--- src/rtl/char_lcd_sequencer_if.sv ---
// ---------------------------------------------------------------------------
// char_lcd_sequencer_if
// Byte request channel into the character LCD sequencer.
//   req_valid  requester -> sequencer  byte present
//   req_ready  sequencer -> requester  byte can be accepted this cycle
//   req_rs     requester -> sequencer  0 = command, 1 = data
//   req_data   requester -> sequencer  byte to write
// master: the requester (Nios-side register logic); slave: the sequencer.
// ---------------------------------------------------------------------------
interface char_lcd_sequencer_if;
    logic       req_valid;
    logic       req_ready;
    logic       req_rs;
    logic [7:0] req_data;

    modport master (
        output req_valid,
        output req_rs,
        output req_data,
        input  req_ready
    );

    modport slave (
        input  req_valid,
        input  req_rs,
        input  req_data,
        output req_ready
    );
endinterface

--- src/rtl/char_lcd_sequencer.sv ---
// ---------------------------------------------------------------------------
// char_lcd_sequencer
// Bus-timing sequencer for an HD44780-compatible 16x2 character LCD. After
// reset it waits for the panel to power up, writes the fixed init sequence,
// then accepts one command/data byte at a time and produces the RS/RW/DATA
// setup, the EN strobe, the hold and the execution wait for each.
//
// Ports:
//   clk_clk        clock, rising edge
//   reset_reset_n  synchronous active-low reset
//   req            byte request channel (slave side)
//   blon_en        backlight request, registered onto lcd_BLON
//   init_done      init sequence finished (sticky until reset)
//   lcd_data_out   value driven onto the LCD DATA bus
//   lcd_data_oe    1 = drive DATA (the top level builds the inout)
//   lcd_data_in    DATA pad readback (busy-flag polling only)
//   lcd_ON, lcd_BLON, lcd_EN, lcd_RS, lcd_RW  LCD control pins
//
// Build option: define LCD_BUSY_POLL_EN to replace the fixed execution wait
// (from the 4th init byte on, and for every user byte) with busy-flag reads.
// ---------------------------------------------------------------------------
module char_lcd_sequencer #(
    parameter int SETUP_CYC      = 4,
    parameter int EN_HIGH_CYC    = 25,
    parameter int CMD_WAIT_CYC   = 2500,
    parameter int CLEAR_WAIT_CYC = 82000,
    parameter int INIT_WAIT_CYC  = 750000
) (
    input  logic                  clk_clk,
    input  logic                  reset_reset_n,
    char_lcd_sequencer_if.slave   req,
    input  logic                  blon_en,
    output logic                  init_done,
    output logic [7:0]            lcd_data_out,
    output logic                  lcd_data_oe,
    input  logic [7:0]            lcd_data_in,
    output logic                  lcd_ON,
    output logic                  lcd_BLON,
    output logic                  lcd_EN,
    output logic                  lcd_RS,
    output logic                  lcd_RW
);

    // Counters load N-1 and count down to zero, so N cycles per phase.
    localparam logic [19:0] SETUP_LD = 20'(SETUP_CYC - 1);
    localparam logic [19:0] EN_LD    = 20'(EN_HIGH_CYC - 1);
    localparam logic [19:0] CMD_LD   = 20'(CMD_WAIT_CYC - 1);
    localparam logic [19:0] CLEAR_LD = 20'(CLEAR_WAIT_CYC - 1);
    localparam logic [19:0] INIT_LD  = 20'(INIT_WAIT_CYC - 1);

    typedef enum logic [3:0] {
        PWR_WAIT,
        INIT_LOAD,
        SETUP,
        EN_HI,
        HOLD,
        WAIT,
        IDLE
`ifdef LCD_BUSY_POLL_EN
        ,
        POLL_SETUP,
        POLL_EN,
        POLL_HOLD
`endif
    } state_t;

    state_t      state_q, state_d;
    logic [19:0] cnt_q, cnt_d;
    logic [2:0]  idx_q, idx_d;
    logic        rs_q, rs_d;
    logic [7:0]  data_q, data_d;
    logic        done_q, done_d;
    logic        on_q;
    logic        blon_q;

    // Where a finished byte goes next: the next init byte, or IDLE.
    state_t      fin_state;
    logic [2:0]  fin_idx;
    logic        fin_done;
    logic        long_wait;

    function automatic logic [7:0] init_byte(input logic [2:0] idx);
        case (idx)
            3'd0, 3'd1, 3'd2: init_byte = 8'h38;  // 8-bit bus, 2 lines, 5x8
            3'd3:             init_byte = 8'h0C;  // display on, cursor off
            3'd4:             init_byte = 8'h01;  // clear
            default:          init_byte = 8'h06;  // entry mode: increment
        endcase
    endfunction

`ifdef LCD_BUSY_POLL_EN
    logic bf_q, bf_d;
    logic polling;
    assign polling = (state_q == POLL_SETUP) || (state_q == POLL_EN) ||
                     (state_q == POLL_HOLD);
`else
    logic unused_data_in;
    assign unused_data_in = ^lcd_data_in;
`endif

    always_ff @(posedge clk_clk) begin
        if (!reset_reset_n) begin
            state_q <= PWR_WAIT;
            cnt_q   <= INIT_LD;
            idx_q   <= 3'd0;
            rs_q    <= 1'b0;
            data_q  <= 8'h00;
            done_q  <= 1'b0;
            on_q    <= 1'b0;
            blon_q  <= 1'b0;
`ifdef LCD_BUSY_POLL_EN
            bf_q    <= 1'b0;
`endif
        end else begin
            state_q <= state_d;
            cnt_q   <= cnt_d;
            idx_q   <= idx_d;
            rs_q    <= rs_d;
            data_q  <= data_d;
            done_q  <= done_d;
            on_q    <= 1'b1;
            blon_q  <= blon_en;
`ifdef LCD_BUSY_POLL_EN
            bf_q    <= bf_d;
`endif
        end
    end

    always_comb begin
        fin_state = IDLE;
        fin_idx   = idx_q;
        fin_done  = 1'b1;
        if (!done_q && idx_q != 3'd5) begin
            fin_state = INIT_LOAD;
            fin_idx   = idx_q + 3'd1;
            fin_done  = 1'b0;
        end
        // Clear and home need the long execution time.
        long_wait = !rs_q && (data_q == 8'h01 || data_q == 8'h02 || data_q == 8'h03);

        state_d = state_q;
        cnt_d   = cnt_q - 20'd1;
        idx_d   = idx_q;
        rs_d    = rs_q;
        data_d  = data_q;
        done_d  = done_q;
`ifdef LCD_BUSY_POLL_EN
        bf_d    = bf_q;
`endif
        case (state_q)
            PWR_WAIT: if (cnt_q == 20'd0) state_d = INIT_LOAD;
            INIT_LOAD: begin
                rs_d    = 1'b0;
                data_d  = init_byte(idx_q);
                state_d = SETUP;
                cnt_d   = SETUP_LD;
            end
            SETUP: if (cnt_q == 20'd0) begin
                state_d = EN_HI;
                cnt_d   = EN_LD;
            end
            EN_HI: if (cnt_q == 20'd0) begin
                state_d = HOLD;
                cnt_d   = SETUP_LD;
            end
            HOLD: if (cnt_q == 20'd0) begin
                state_d = WAIT;
                cnt_d   = long_wait ? CLEAR_LD : CMD_LD;
`ifdef LCD_BUSY_POLL_EN
                // The first three 0x38 writes precede a valid busy flag.
                if (done_q || idx_q >= 3'd3) begin
                    state_d = POLL_SETUP;
                    cnt_d   = SETUP_LD;
                end
`endif
            end
            WAIT: if (cnt_q == 20'd0) begin
                state_d = fin_state;
                idx_d   = fin_idx;
                done_d  = fin_done;
            end
            IDLE: if (req.req_valid) begin
                rs_d    = req.req_rs;
                data_d  = req.req_data;
                state_d = SETUP;
                cnt_d   = SETUP_LD;
            end
`ifdef LCD_BUSY_POLL_EN
            POLL_SETUP: if (cnt_q == 20'd0) begin
                state_d = POLL_EN;
                cnt_d   = EN_LD;
            end
            POLL_EN: if (cnt_q == 20'd0) begin
                bf_d    = lcd_data_in[7];
                state_d = POLL_HOLD;
                cnt_d   = SETUP_LD;
            end
            POLL_HOLD: if (cnt_q == 20'd0) begin
                if (bf_q) begin
                    state_d = POLL_SETUP;
                    cnt_d   = SETUP_LD;
                end else begin
                    state_d = fin_state;
                    idx_d   = fin_idx;
                    done_d  = fin_done;
                end
            end
`endif
            default: state_d = PWR_WAIT;
        endcase
    end

    assign req.req_ready = (state_q == IDLE);
    assign init_done     = done_q;
    assign lcd_data_out  = data_q;
    assign lcd_ON        = on_q;
    assign lcd_BLON      = blon_q;
`ifdef LCD_BUSY_POLL_EN
    assign lcd_EN        = (state_q == EN_HI) || (state_q == POLL_EN);
    assign lcd_RS        = polling ? 1'b0 : rs_q;
    assign lcd_RW        = polling;
    assign lcd_data_oe   = !polling;
`else
    assign lcd_EN        = (state_q == EN_HI);
    assign lcd_RS        = rs_q;
    assign lcd_RW        = 1'b0;
    assign lcd_data_oe   = 1'b1;
`endif

endmodule
--- src/flat_wrapper.sv ---
// flat-port wrapper written by rule: the top's interface ports become plain ports
module char_lcd_sequencer_flat 
#(
    parameter int SETUP_CYC      = 4,
    parameter int EN_HIGH_CYC    = 25,
    parameter int CMD_WAIT_CYC   = 2500,
    parameter int CLEAR_WAIT_CYC = 82000,
    parameter int INIT_WAIT_CYC  = 750000
)
  (clk_clk, reset_reset_n, blon_en, init_done, lcd_data_out, lcd_data_oe, lcd_data_in, lcd_ON, lcd_BLON, lcd_EN, lcd_RS, lcd_RW, req_req_valid, req_req_rs, req_req_data, req_req_ready);
  char_lcd_sequencer_if req_i ();
  input  logic clk_clk;
  input  logic reset_reset_n;
  input  logic blon_en;
  output logic init_done;
  output logic [7:0] lcd_data_out;
  output logic lcd_data_oe;
  input  logic [7:0] lcd_data_in;
  output logic lcd_ON;
  output logic lcd_BLON;
  output logic lcd_EN;
  output logic lcd_RS;
  output logic lcd_RW;
  input wire logic [$bits(req_i.req_valid)-1:0] req_req_valid;
  input wire logic [$bits(req_i.req_rs)-1:0] req_req_rs;
  input wire logic [$bits(req_i.req_data)-1:0] req_req_data;
  output wire logic [$bits(req_i.req_ready)-1:0] req_req_ready;
  assign req_i.req_valid = req_req_valid;
  assign req_i.req_rs = req_req_rs;
  assign req_i.req_data = req_req_data;
  assign req_req_ready = req_i.req_ready;
  char_lcd_sequencer #(.SETUP_CYC(SETUP_CYC), .EN_HIGH_CYC(EN_HIGH_CYC), .CMD_WAIT_CYC(CMD_WAIT_CYC), .CLEAR_WAIT_CYC(CLEAR_WAIT_CYC), .INIT_WAIT_CYC(INIT_WAIT_CYC)) u_core (.clk_clk(clk_clk), .reset_reset_n(reset_reset_n), .req(req_i), .blon_en(blon_en), .init_done(init_done), .lcd_data_out(lcd_data_out), .lcd_data_oe(lcd_data_oe), .lcd_data_in(lcd_data_in), .lcd_ON(lcd_ON), .lcd_BLON(lcd_BLON), .lcd_EN(lcd_EN), .lcd_RS(lcd_RS), .lcd_RW(lcd_RW));
endmodule
--- config.mk ---
export PLATFORM = ihp-sg13g2
export DESIGN_NAME = char_lcd_sequencer_flat
export DESIGN_NICKNAME = d
export VERILOG_FILES = /design/src/rtl/char_lcd_sequencer_if.sv /design/src/rtl/char_lcd_sequencer.sv /design/src/flat_wrapper.sv
export SDC_FILE = /design/constraint.sdc
export NUM_CORES = 1
export LEC_CHECK = 0
export ABC_AREA = 1
export BUFFER_PORTS_ARGS = -buffer_cell sg13g2_buf_2
export CAP_MARGIN = 20
export CORE_UTILIZATION = 60
export CTS_CLUSTER_SIZE = 7
export DETAILED_ROUTE_END_ITERATION = 7
export GPL_TIMING_DRIVEN = 0
export PLACE_DENSITY = 0.86
export SYNTH_ARGS = -nofsm -noshare
export SYNTH_HDL_FRONTEND = slang
export SYNTH_SLANG_ARGS = --single-unit
export TNS_END_PERCENT = 50
--- constraint.sdc ---
create_clock -name clk_clk -period 2.3 [get_ports clk_clk]
set_clock_uncertainty 0.05 [all_clocks]
set_input_delay 0.345 -clock clk_clk [delete_from_list [all_inputs] [get_ports clk_clk]]
set_output_delay 0.345 -clock clk_clk [all_outputs]
set_load 0.03 [all_outputs]
==> flow_summary_export.csv, run 1 <==
group,metric,value,unit
status,status,"finished, final reports clean",
setup_path,timing.rr.end,"u_core.cnt_q[6]$_SDFF_PN0_",
synth,yosys.area.top_type,"dfrbpq_1",
synth,synthTopCellsByArea,"dfrbpq_1 51%, nand2_1 11%, nor2_1 6.6%, o21ai_1 5.2%, inv_1 4.9%",
layout,seq_area,1860,um2
setup_path,crit_fanout,8,
cts,clock_latency,0.22,ns
floorplan,io_pins,37,
setup_path,cp.required,2.36,ns
timing,slew_headroom,0.882,
layout,finish.utilization,0.744,
worst_hold_path,hold_path_depth,1,
grt,grt-ovfl-total,0,
detailed_routing,wl_per_cell,18.4,um
layout,fin_area,4350,um2
timing,final.min_clock_period,1.99,ns
power,p_leak,0.110,uW
setup_path,worstRegToRegCells,13,
floorplan,dieArea,12700,um2
power,ir_worst_vdd,2.79,mV
setup_path,end_kind,"flip-flop",
floorplan,start_util,0.622,
setup_path,arrival,2.05,ns
power,clockPowerShare,0.175,
detailed_routing,vias,1744,
synth,synth.distinct_cells,24,
setup_path,r2r_setup_slack,0.31,ns
grt,grt.total_usage,0.0733,
detailed_routing,drc,0,
timing,finalMaxSlewViolations,0,
cts,cts_tree,"built",
cts,clockRootBuffer,"buf_4",
layout,fillers,287,
synth,yosysTopAreaCellShare,0.512,
floorplan,taps,0,
detailed_routing,metal4_length,176,um
setup_path,reg2reg_from,"u_core.cnt_q[0]$_SDFF_PN1_",
timing,finalCritPeriodShare,0.867,
detailed_routing,metal3RoutedLength,2300,um
synth,synth.avg_cell_area,14.2,um2
worst_hold_path,holdCritStartpoint,"reset_reset_n",
detailed_routing,ant_nets,0,
place,dpl_cell_area,4180,um2
place,finalWeightedCongestion,0.557,
setup_path,crit_top_cell,"nand3_1",
power,pwr_density_cell,377,nW/um2
timing,drv_fanout,0,
synth,ys_ff_latch,38,
synth,syn_area,3640,um2
grt,antenna_found_initial,0,
cts,h-tree-depth,3,
layout,area_growth,19.6,%
layout,diodes,0,
setup_path,worstPathCellList,"nor2_2, nand3_1, nor3_2, nand3_1, buf_4, nor3_2, nand3_1, nand2_1, nand3_1, buf_4, buf_1, nor2_1, nor2b_1",
power,power_switching,358,uW
grt,grt_max_degree,9,
floorplan,rows,20,
synth,seq_area_frac_synth,0.512,
cts,cts_buffers,9,
place,port_buffers,26,
power,combPwrFrac,0.179,
power,pwr-share-seq,0.646,
grt,first_global_vias,1728,
worst_hold_path,min_to,"u_core.lcd_ON$_DFF_P_",
cts,clk_pin_slew_worst_paths,0.04,ns
timing,rsz0062_at_grt,"false",
layout,drive_gt1_frac,0.124,
timing,fmaxAchievable,501,MHz
floorplan,fp.dieH,113,um
power,p_total,1640,uW
detailed_routing,dr.pass1.iters,4,
synth,synthCells,256,
detailed_routing,vias_per_cell,5.16,
synth,ys_warn_count,1,
layout,multi_input_area,1520,um2
setup_path,start_kind,"flip-flop",
setup_path,critical-path-slowest-cell,"dfrbpq_1",
cts,cts_sinks,38,
grt,grt_pass1_wl,10300,um
detailed_routing,wl_metal2,3740,um
timing,hold_viol,0,
setup_path,cpPeakStageDelay,0.20,ns
power,switching_share,0.218,
cts,clock_path_buffers,2,
layout,finalNetCount,359,
floorplan,core,5840,um2
timing,tightest_slew,0.297,ns
run,drv_cap,0,
floorplan,die-width,113,um
detailed_routing,wl,6210,um
timing,setup_tns,0,ns
place,dpl.hpwl,5100,um
setup_path,worstSetupPathType,"flip-flop to flip-flop",
worst_hold_path,hold_class,"input port to flip-flop",
detailed_routing,drt_iter0_markers,98,
power,cell_internal_pwr,1280,uW
timing,setup_violations,0,
## sequential cells by signal, indices dropped and copies added (netlist names)
name and flops:
u_core.lcd_ON 1, u_core.state_q 3, u_core.idx_q 3, u_core.init_done 1, u_core.cnt_q 20, u_core.lcd_data_out 8, u_core.lcd_BLON 1, u_core.lcd_RS 1
## what timing repair did
action,CTS,global route
gates resized for setup,0,0
hold buffers,0,0
endpoints found under the setup margin,0,1
setup buffers,0,2
## metrics by stage
step                      hold WS [ns]  worst slack, ns  std cells
after floorplan                  0.227            0.745        294
after global placement           0.237            0.432        320
after detailed placement         0.246            0.235        325
after CTS                        0.171            0.225        336
after global routing             0.162           0.0959        338
final                            0.182            0.305        338
## worst max-delay path: cells and delay by family, from the launching register on
kind | cells | cell delay, ns
AND/OR/NAND/NOR | 10 | 1.26
buffers and inverters | 3 | 0.37
flip-flops | 1 | 0.20
## metal layers
metal	part of all wire	track usage
Metal2	0.60	0.212
Metal3	0.37	0.0947
Metal4	0.028	0.00191
Metal5	0.00048	0
## final cells by class
type,instances,area share
plain buffers,6,0.0117
tie cells,40,0.0668
multi-input cells,176,0.350
flip-flops and latches,38,0.428
inverters,34,0.0430
repair buffers,33,0.0676
clock inverters,2,0.00250
clock buffers,9,0.0301
## synthesized netlist by cell type (all sizes together)
cell / count
xnor2: 6
buf: 6
a21o: 1
and3: 1
nand3: 11
tiehi: 1
nand2: 53
nand3b: 1
nor3: 12
tielo: 1
dfrbpq: 38
o21ai: 21
a21oi: 19
or2: 1
nand2b: 4
nor2: 34
nor2b: 7
a22oi: 2
inv: 34
xor2: 3
## cell families (layout without fill, tap and decap cells)
| kind of cell | Yosys count | in the layout | share of synthesized area |
|---|---|---|---|
| buf+inv | 40 | 84 | 0.0654 |
| compound gates | 43 | 43 | 0.109 |
| simple gates | 124 | 124 | 0.273 |
| flops | 38 | 38 | 0.512 |
| other cells | 2 | 40 | 0.00399 |
| xor+xnor | 9 | 9 | 0.0359 |
## worst max path at each step
stage | slack [ns] | start | cells past startpoint | endpoint
final | 0.31 | u_core.cnt_q[0]$_SDFF_PN1_ | 13 | u_core.cnt_q[6]$_SDFF_PN0_
after global routing | 0.1 | u_core.cnt_q[0]$_SDFF_PN1_ | 13 | u_core.cnt_q[16]$_SDFF_PN1_
after CTS | 0.23 | u_core.cnt_q[0]$_SDFF_PN1_ | 12 | u_core.cnt_q[6]$_SDFF_PN0_
after detailed placement | 0.23 | u_core.cnt_q[0]$_SDFF_PN1_ | 12 | u_core.cnt_q[6]$_SDFF_PN0_
after global placement | 0.43 | u_core.cnt_q[0]$_SDFF_PN1_ | 11 | u_core.cnt_q[5]$_SDFF_PN1_
after floorplan | 0.75 | u_core.cnt_q[0]$_SDFF_PN1_ | 11 | u_core.cnt_q[5]$_SDFF_PN1_
## layout by cell type (no fill, tap or decap), types with 19 or more instances in the layout
cell       n
nor2_1    33
a21oi_1   19
o21ai_1   21
inv_1     35
tiehi     39
buf_2     26
nand2_1   53
dfrbpq_1  38
## power groups by stage
stage	logic (uW)	clock network, uW	registers [uW]
finish	293	287	1060
detailed placement	290	0	1070
CTS	292	299	1060
global route	335	325	1070
global placement	275	0	1070
floorplan	214	0	1070
(Power assumes the default switching activity.)
==> run 2: changes to the inputs <==
--- a/config.mk
+++ b/config.mk
@@ -6,13 +6,15 @@
 export NUM_CORES = 1
 export LEC_CHECK = 0
 export ABC_AREA = 1
-export BUFFER_PORTS_ARGS = -buffer_cell sg13g2_buf_2
 export CAP_MARGIN = 20
-export CORE_UTILIZATION = 60
+export CORE_ASPECT_RATIO = 1.25
+export CORE_UTILIZATION = 65
 export CTS_CLUSTER_SIZE = 7
 export DETAILED_ROUTE_END_ITERATION = 7
+export DONT_BUFFER_PORTS = 1
 export GPL_TIMING_DRIVEN = 0
-export PLACE_DENSITY = 0.86
+export PLACE_DENSITY = 0.85
+export REMOVE_ABC_BUFFERS = 1
 export SYNTH_ARGS = -nofsm -noshare
 export SYNTH_HDL_FRONTEND = slang
 export SYNTH_SLANG_ARGS = --single-unit
==> run 2 against run 1 <==
Against the previous run: clock-buffer cell count unchanged; critical endpoint is now u_core.cnt_q[10]$_SDFF_PN0_; clock power hardly changed; critical path depth is 2 lower; combinational power decreased by 11%; sequential cell count stayed put; global-route usage shrank 0.15 points; total power fell by 1.4%; utilization grew 2.5 points; largest cell class unchanged.
==> flow_summary_export.csv, run 2 (same netlist as run 1, synthesis figures left out) <==
group,metric,value,unit
status,status,"finished, final reports clean",
layout,largest_reg_flops,20,
grt,antenna_found_initial,0,
grt,grt.total_usage,0.0718,
floorplan,io_pins,37,
timing,finalMaxSlewViolations,0,
floorplan,dieArea,12100,um2
place,dpl.hpwl,4580,um
floorplan,start_util,0.692,
setup_path,r2r_setup_slack,0.33,ns
place,port_buffers,0,
setup_path,reg2reg_from,"u_core.cnt_q[0]$_SDFF_PN1_",
grt,grt_pass1_wl,9570,um
grt,grt_max_degree,14,
cts,clock_path_buffers,2,
floorplan,taps,0,
timing,rsz0062_at_grt,"false",
detailed_routing,vias,1604,
setup_path,worstSetupPathType,"flip-flop to flip-flop",
timing,fmaxAchievable,507,MHz
grt,grt-ovfl-total,0,
timing,drv_fanout,0,
floorplan,rows,21,
layout,finalNetCount,326,
cts,h-tree-depth,3,
setup_path,start_kind,"flip-flop",
timing,tightest_slew,0.363,ns
setup_path,worstRegToRegCells,11,
setup_path,arrival,2.02,ns
setup_path,cp.required,2.34,ns
detailed_routing,drt_iter0_markers,115,
run,drv_cap,0,
cts,ctsHoldBuffers,0,
power,pwr_density_cell,400,nW/um2
timing,setup_tns,0,ns
detailed_routing,wl,5630,um
power,ir_worst_vdd,7.80,mV
floorplan,fp.dieH,119,um
detailed_routing,ant_nets,0,
worst_hold_path,min_to,"u_core.lcd_ON$_DFF_P_",
setup_path,timing.rr.end,"u_core.cnt_q[10]$_SDFF_PN0_",
worst_hold_path,holdCritStartpoint,"reset_reset_n",
place,finalWeightedCongestion,0.512,
worst_hold_path,hold_class,"input port to flip-flop",
layout,regMostFlops,"u_core.cnt_q",
timing,setup_violations,0,
power,p_leak,0.0895,uW
detailed_routing,wl_per_cell,18.5,um
timing,finalCritPeriodShare,0.858,
floorplan,core,5260,um2
worst_hold_path,hold_path_depth,0,
timing,setup_slack,0.326,ns
layout,mostFrequentLayoutCells,"53 x nand2_1, 39 x tiehi, 38 x dfrbpq_1",
detailed_routing,drc,0,
timing,slew_headroom,0.855,
layout,diodes,0,
cts,clockRootBuffer,"buf_4",
layout,drive_gt1_frac,0.0459,
cts,cts_resized,0,
cts,cts_tree,"built",
grt,first_global_vias,1628,
floorplan,die-width,102,um
setup_path,end_kind,"flip-flop",
layout,final_common_cell,"nand2_1",
cts,clock_latency,0.22,ns
timing,hold_viol,0,
cts,cts_sinks,38,
cts,post-cts-setup-buffer-count,0,
setup_path,crit_fanout,8,
cts,clk_pin_slew_worst_paths,0.04,ns
place,dp_slack,0.345,ns
detailed_routing,vias_per_cell,5.26,
timing,final.min_clock_period,1.97,ns
detailed_routing,dr.pass1.iters,4,
layout,area_growth,11.3,%
cts,cts_buffers,9,
[run 2: layer usage]
metal / wire (um) / vias to the layer above / part of all wire / GRT usage
Metal1: - / 900 / - / -
Metal2: 3520 / 684 / 0.63 / 0.217
Metal3: 2010 / 18 / 0.36 / 0.0894
Metal4: 87 / 2 / 0.015 / 0.000410
Metal5: 10 / - / 0.0018 / 0
[run 2: through the flow]
step	cells	utilization	cell area, um2	power, uW	hold WS [ns]
6_report	305	0.769	4050	1620	0.109
3_5_place_dp	294	0.743	3900	1340	0.245
5_1_grt	305	0.769	4050	1700	0.0910
4_1_cts	305	0.769	4050	1620	0.105
2_1_floorplan	288	-	3860	1270	0.227
3_3_place_gp	288	0.734	3860	1320	0.239
[run 2: critical path: stages (launching register included)]
cell and delay (ns):
dfrbpq_1 0.20, nor2_2 0.11, nand3_1 0.17, nor3_2 0.19, nand3_1 0.24, nor3_2 0.14
nand3_1 0.20, nand2_1 0.09, nand3_1 0.10, buf_1 0.18, nand2_1 0.13, a21oi_1 0.06
[run 2: layout make-up]
class | count | area, um2
Clock buffer | 9 | 131
Clock inverter | 2 | 10.9
Fill cell | 252 | 1210
Inverter | 34 | 187
Multi-Input combinational cell | 176 | 1520
Sequential cell | 38 | 1860
Tie cell | 40 | 290
Timing Repair Buffer | 6 | 43.5
[run 2: how the worst max path moves through the flow]
stage	startpoint	endpoint	depth (start not counted)
3_3_place_gp	u_core.cnt_q[0]$_SDFF_PN1_	u_core.cnt_q[18]$_SDFF_PN0_	10
6_report	u_core.cnt_q[0]$_SDFF_PN1_	u_core.cnt_q[10]$_SDFF_PN0_	11
4_1_cts	u_core.cnt_q[0]$_SDFF_PN1_	u_core.cnt_q[10]$_SDFF_PN0_	11
3_5_place_dp	u_core.cnt_q[0]$_SDFF_PN1_	u_core.cnt_q[10]$_SDFF_PN0_	11
2_1_floorplan	u_core.cnt_q[0]$_SDFF_PN1_	u_core.cnt_q[9]$_SDFF_PN0_	10
5_1_grt	u_core.cnt_q[0]$_SDFF_PN1_	u_core.cnt_q[10]$_SDFF_PN0_	11
[run 2: power by group]
group          internal (uW)  total, uW  switching (uW)
clock                    146        284             138
sequential              1020       1070            55.5
combinational            103        260             157
==> run 3: changes to the inputs <==
--- a/config.mk
+++ b/config.mk
@@ -8,12 +8,12 @@
 export ABC_AREA = 1
 export CAP_MARGIN = 20
 export CORE_ASPECT_RATIO = 1.25
-export CORE_UTILIZATION = 65
+export CORE_UTILIZATION = 62
 export CTS_CLUSTER_SIZE = 7
 export DETAILED_ROUTE_END_ITERATION = 7
 export DONT_BUFFER_PORTS = 1
 export GPL_TIMING_DRIVEN = 0
-export PLACE_DENSITY = 0.85
+export PLACE_DENSITY = 0.81
 export REMOVE_ABC_BUFFERS = 1
 export SYNTH_ARGS = -nofsm -noshare
 export SYNTH_HDL_FRONTEND = slang
==> constraint.sdc (replaced) <==
create_clock -name clk_clk -period 2 [get_ports clk_clk]
set_clock_uncertainty 0.05 [all_clocks]
set_input_delay 0.3 -clock clk_clk [delete_from_list [all_inputs] [get_ports clk_clk]]
set_output_delay 0.3 -clock clk_clk [all_outputs]
set_load 0.03 [all_outputs]
==> run 3 against run 2 <==
Against the previous run: first-iteration DRC count is 61% lower; combinational power up 12%; routed wire length up 2.1%; setup slack got worse by 0.18 ns; via count up 3.1%; sequential power grew 15%; fmax grew 6.5%; non-clock buffer count up 7; sequential share of layout area is 0.65 points lower; total power grew 15%; critical path type unchanged; highest routed layer is now Metal4.
==> flow_summary_export.csv, run 3 (same netlist as run 1, synthesis figures left out) <==
group,metric,value,unit
power,ir_worst_vdd,4.33,mV
timing,tightest_slew,0.369,ns
grt,grt_max_degree,14,
worst_hold_path,min_to,"u_core.lcd_ON$_DFF_P_",
setup_path,critical-path-slowest-cell,"nor2_1",
cts,cts_resized,0,
grt,grt.total_usage,0.0686,
floorplan,rows,22,
place,finalWeightedCongestion,0.501,
status,status,"finished, final reports clean",
cts,h-tree-depth,3,
layout,area_growth,12.9,%
setup_path,crit_fanout,8,
setup_path,path_buf_inv,3,
setup_path,cp.required,2.04,ns
power,p_leak,0.111,uW
timing,setup_tns,0,ns
detailed_routing,vias,1654,
setup_path,cpPeakStageDelay,0.32,ns
floorplan,fp.dieH,121,um
worst_hold_path,holdCritStartpoint,"reset_reset_n",
setup_path,arrival,1.89,ns
cts,cts_buffers,9,
grt,grt-ovfl-total,0,
cts,clk_pin_slew_worst_paths,0.04,ns
setup_path,worstSetupPathType,"flip-flop to flip-flop",
cts,cts_tree,"built",
detailed_routing,vias_per_cell,5.30,
timing,finalCritPeriodShare,0.927,
worst_hold_path,hold_path_depth,0,
floorplan,taps,0,
timing,final.min_clock_period,1.85,ns
timing,drv_fanout,0,
place,dp_cells,294,
floorplan,dieArea,12500,um2
layout,diodes,0,
detailed_routing,drt_iter0_markers,45,
power,pwr_density_cell,453,nW/um2
layout,finish.utilization,0.724,
floorplan,die-width,103,um
detailed_routing,ant_nets,0,
place,port_buffers,0,
grt,grt_pass1_wl,9400,um
place,dpl.hpwl,4490,um
grt,first_global_vias,1616,
timing,finalMaxSlewViolations,0,
detailed_routing,drc,0,
setup_path,start_kind,"flip-flop",
floorplan,start_util,0.641,
setup_path,worstPathCellList,"nand2_1, nor2_1, buf_1, nand2b_1, o21ai_1, inv_1, nand3_1, buf_1, nand2_1, a21oi_1",
layout,drive_gt1_frac,0.0481,
detailed_routing,wl_metal2,3560,um
cts,cts_sinks,38,
cts,clock_latency,0.22,ns
setup_path,timing.rr.end,"u_core.cnt_q[10]$_SDFF_PN0_",
detailed_routing,dr.pass1.iters,4,
cts,clockRootBuffer,"buf_4",
timing,setup_violations,0,
layout,final_common_cell,"nand2_1",
layout,multi_input_area,1520,um2
layout,mostFrequentLayoutCells,"53 x nand2_1, 39 x tiehi, 38 x dfrbpq_1",
layout,seq_area,1860,um2
worst_hold_path,hold_class,"input port to flip-flop",
detailed_routing,metal3RoutedLength,2080,um
grt,antenna_found_initial,0,
detailed_routing,metal4_length,109,um
layout,regMostFlops,"u_core.cnt_q",
layout,largest_reg_flops,20,
place,dpl_cell_area,3900,um2
detailed_routing,wl_per_cell,18.4,um
setup_path,reg2reg_from,"u_core.state_q[1]$_SDFFE_PN0P_",
timing,fmaxAchievable,539,MHz
timing,hold_viol,0,
layout,fin_area,4100,um2
layout,finalNetCount,333,
setup_path,cp_top_family,"simple AND/OR/NAND/NOR gates",
layout,fillers,287,
setup_path,r2r_setup_slack,0.15,ns
timing,slew_headroom,0.853,
run,drv_cap,0,
layout,final-instance-count-excl-fill,312,
power,p_total,1860,uW
floorplan,io_pins,37,
setup_path,end_kind,"flip-flop",
setup_path,worstRegToRegCells,10,
cts,clock_path_buffers,2,
floorplan,core,5670,um2
detailed_routing,wl,5750,um
[run 3: cell types whose count changed in the layout (fill, tap and decap cells not counted)]
cell and change:
buf_4 +1, buf_1 +6
[run 3: layer usage]
metal   up-vias  share of wire  track usage
Metal5        -              0            0
Metal4        0          0.019            0
Metal3       20           0.36       0.0887
Metal2      725           0.62        0.203
Metal1      909              -            -
[run 3: report_power, final]
group / switching, uW / internal, uW
combinational: 173 / 119
sequential: 64.3 / 1170
clock: 165 / 168
total: 403 / 1460
[run 3: stage by stage]
step           hold slack [ns]  setup WS, ns
3_5_place_dp             0.249       0.00483
3_3_place_gp             0.240        -0.197
6_report                0.0611         0.146
2_1_floorplan            0.227         0.313
4_1_cts                 0.0557        0.0780
5_1_grt                 0.0434       -0.0245
[run 3: how the worst max path moves through the flow]
| stage | startpoint | endpoint | slack [ns] | depth (start not counted) |
|---|---|---|---|---|
| CTS | u_core.cnt_q[0]$_SDFF_PN1_ | u_core.cnt_q[10]$_SDFF_PN0_ | 0.08 | 11 |
| global placement | u_core.cnt_q[0]$_SDFF_PN1_ | u_core.cnt_q[10]$_SDFF_PN0_ | -0.20 | 10 |
| global route | u_core.cnt_q[0]$_SDFF_PN1_ | u_core.cnt_q[9]$_SDFF_PN0_ | -0.02 | 12 |
| detailed placement | u_core.cnt_q[0]$_SDFF_PN1_ | u_core.cnt_q[10]$_SDFF_PN0_ | 0.005 | 11 |
| floorplan | u_core.cnt_q[0]$_SDFF_PN1_ | u_core.cnt_q[9]$_SDFF_PN0_ | 0.31 | 10 |
| finish | u_core.state_q[1]$_SDFFE_PN0P_ | u_core.cnt_q[10]$_SDFF_PN0_ | 0.15 | 10 |
[run 3: timing repair]
| item | CTS | global route |
|---|---|---|
| gates cloned | 0 | 0 |
| hold buffers | 0 | 0 |
| setup buffers | 1 | 6 |
| endpoints found under the setup margin | 4 | 17 |
| pin swaps | 1 | 3 |
[run 3: worst reg2reg max path, stage by stage (launching register included)]
cell and delay, ns:
dfrbpq_1 0.25, nand2_1 0.12, nor2_1 0.32, buf_1 0.18, nand2b_1 0.14, o21ai_1 0.08
inv_1 0.06, nand3_1 0.07, buf_1 0.18, nand2_1 0.17, a21oi_1 0.10
[run 3: cell type report]
class                   count  area share
multi-input cells         176       0.371
tie cells                  40      0.0707
repair buffers             13      0.0248
clock buffers               9      0.0318
inverters                  34      0.0455
clock inverters             2     0.00265
flip-flops and latches     38       0.454
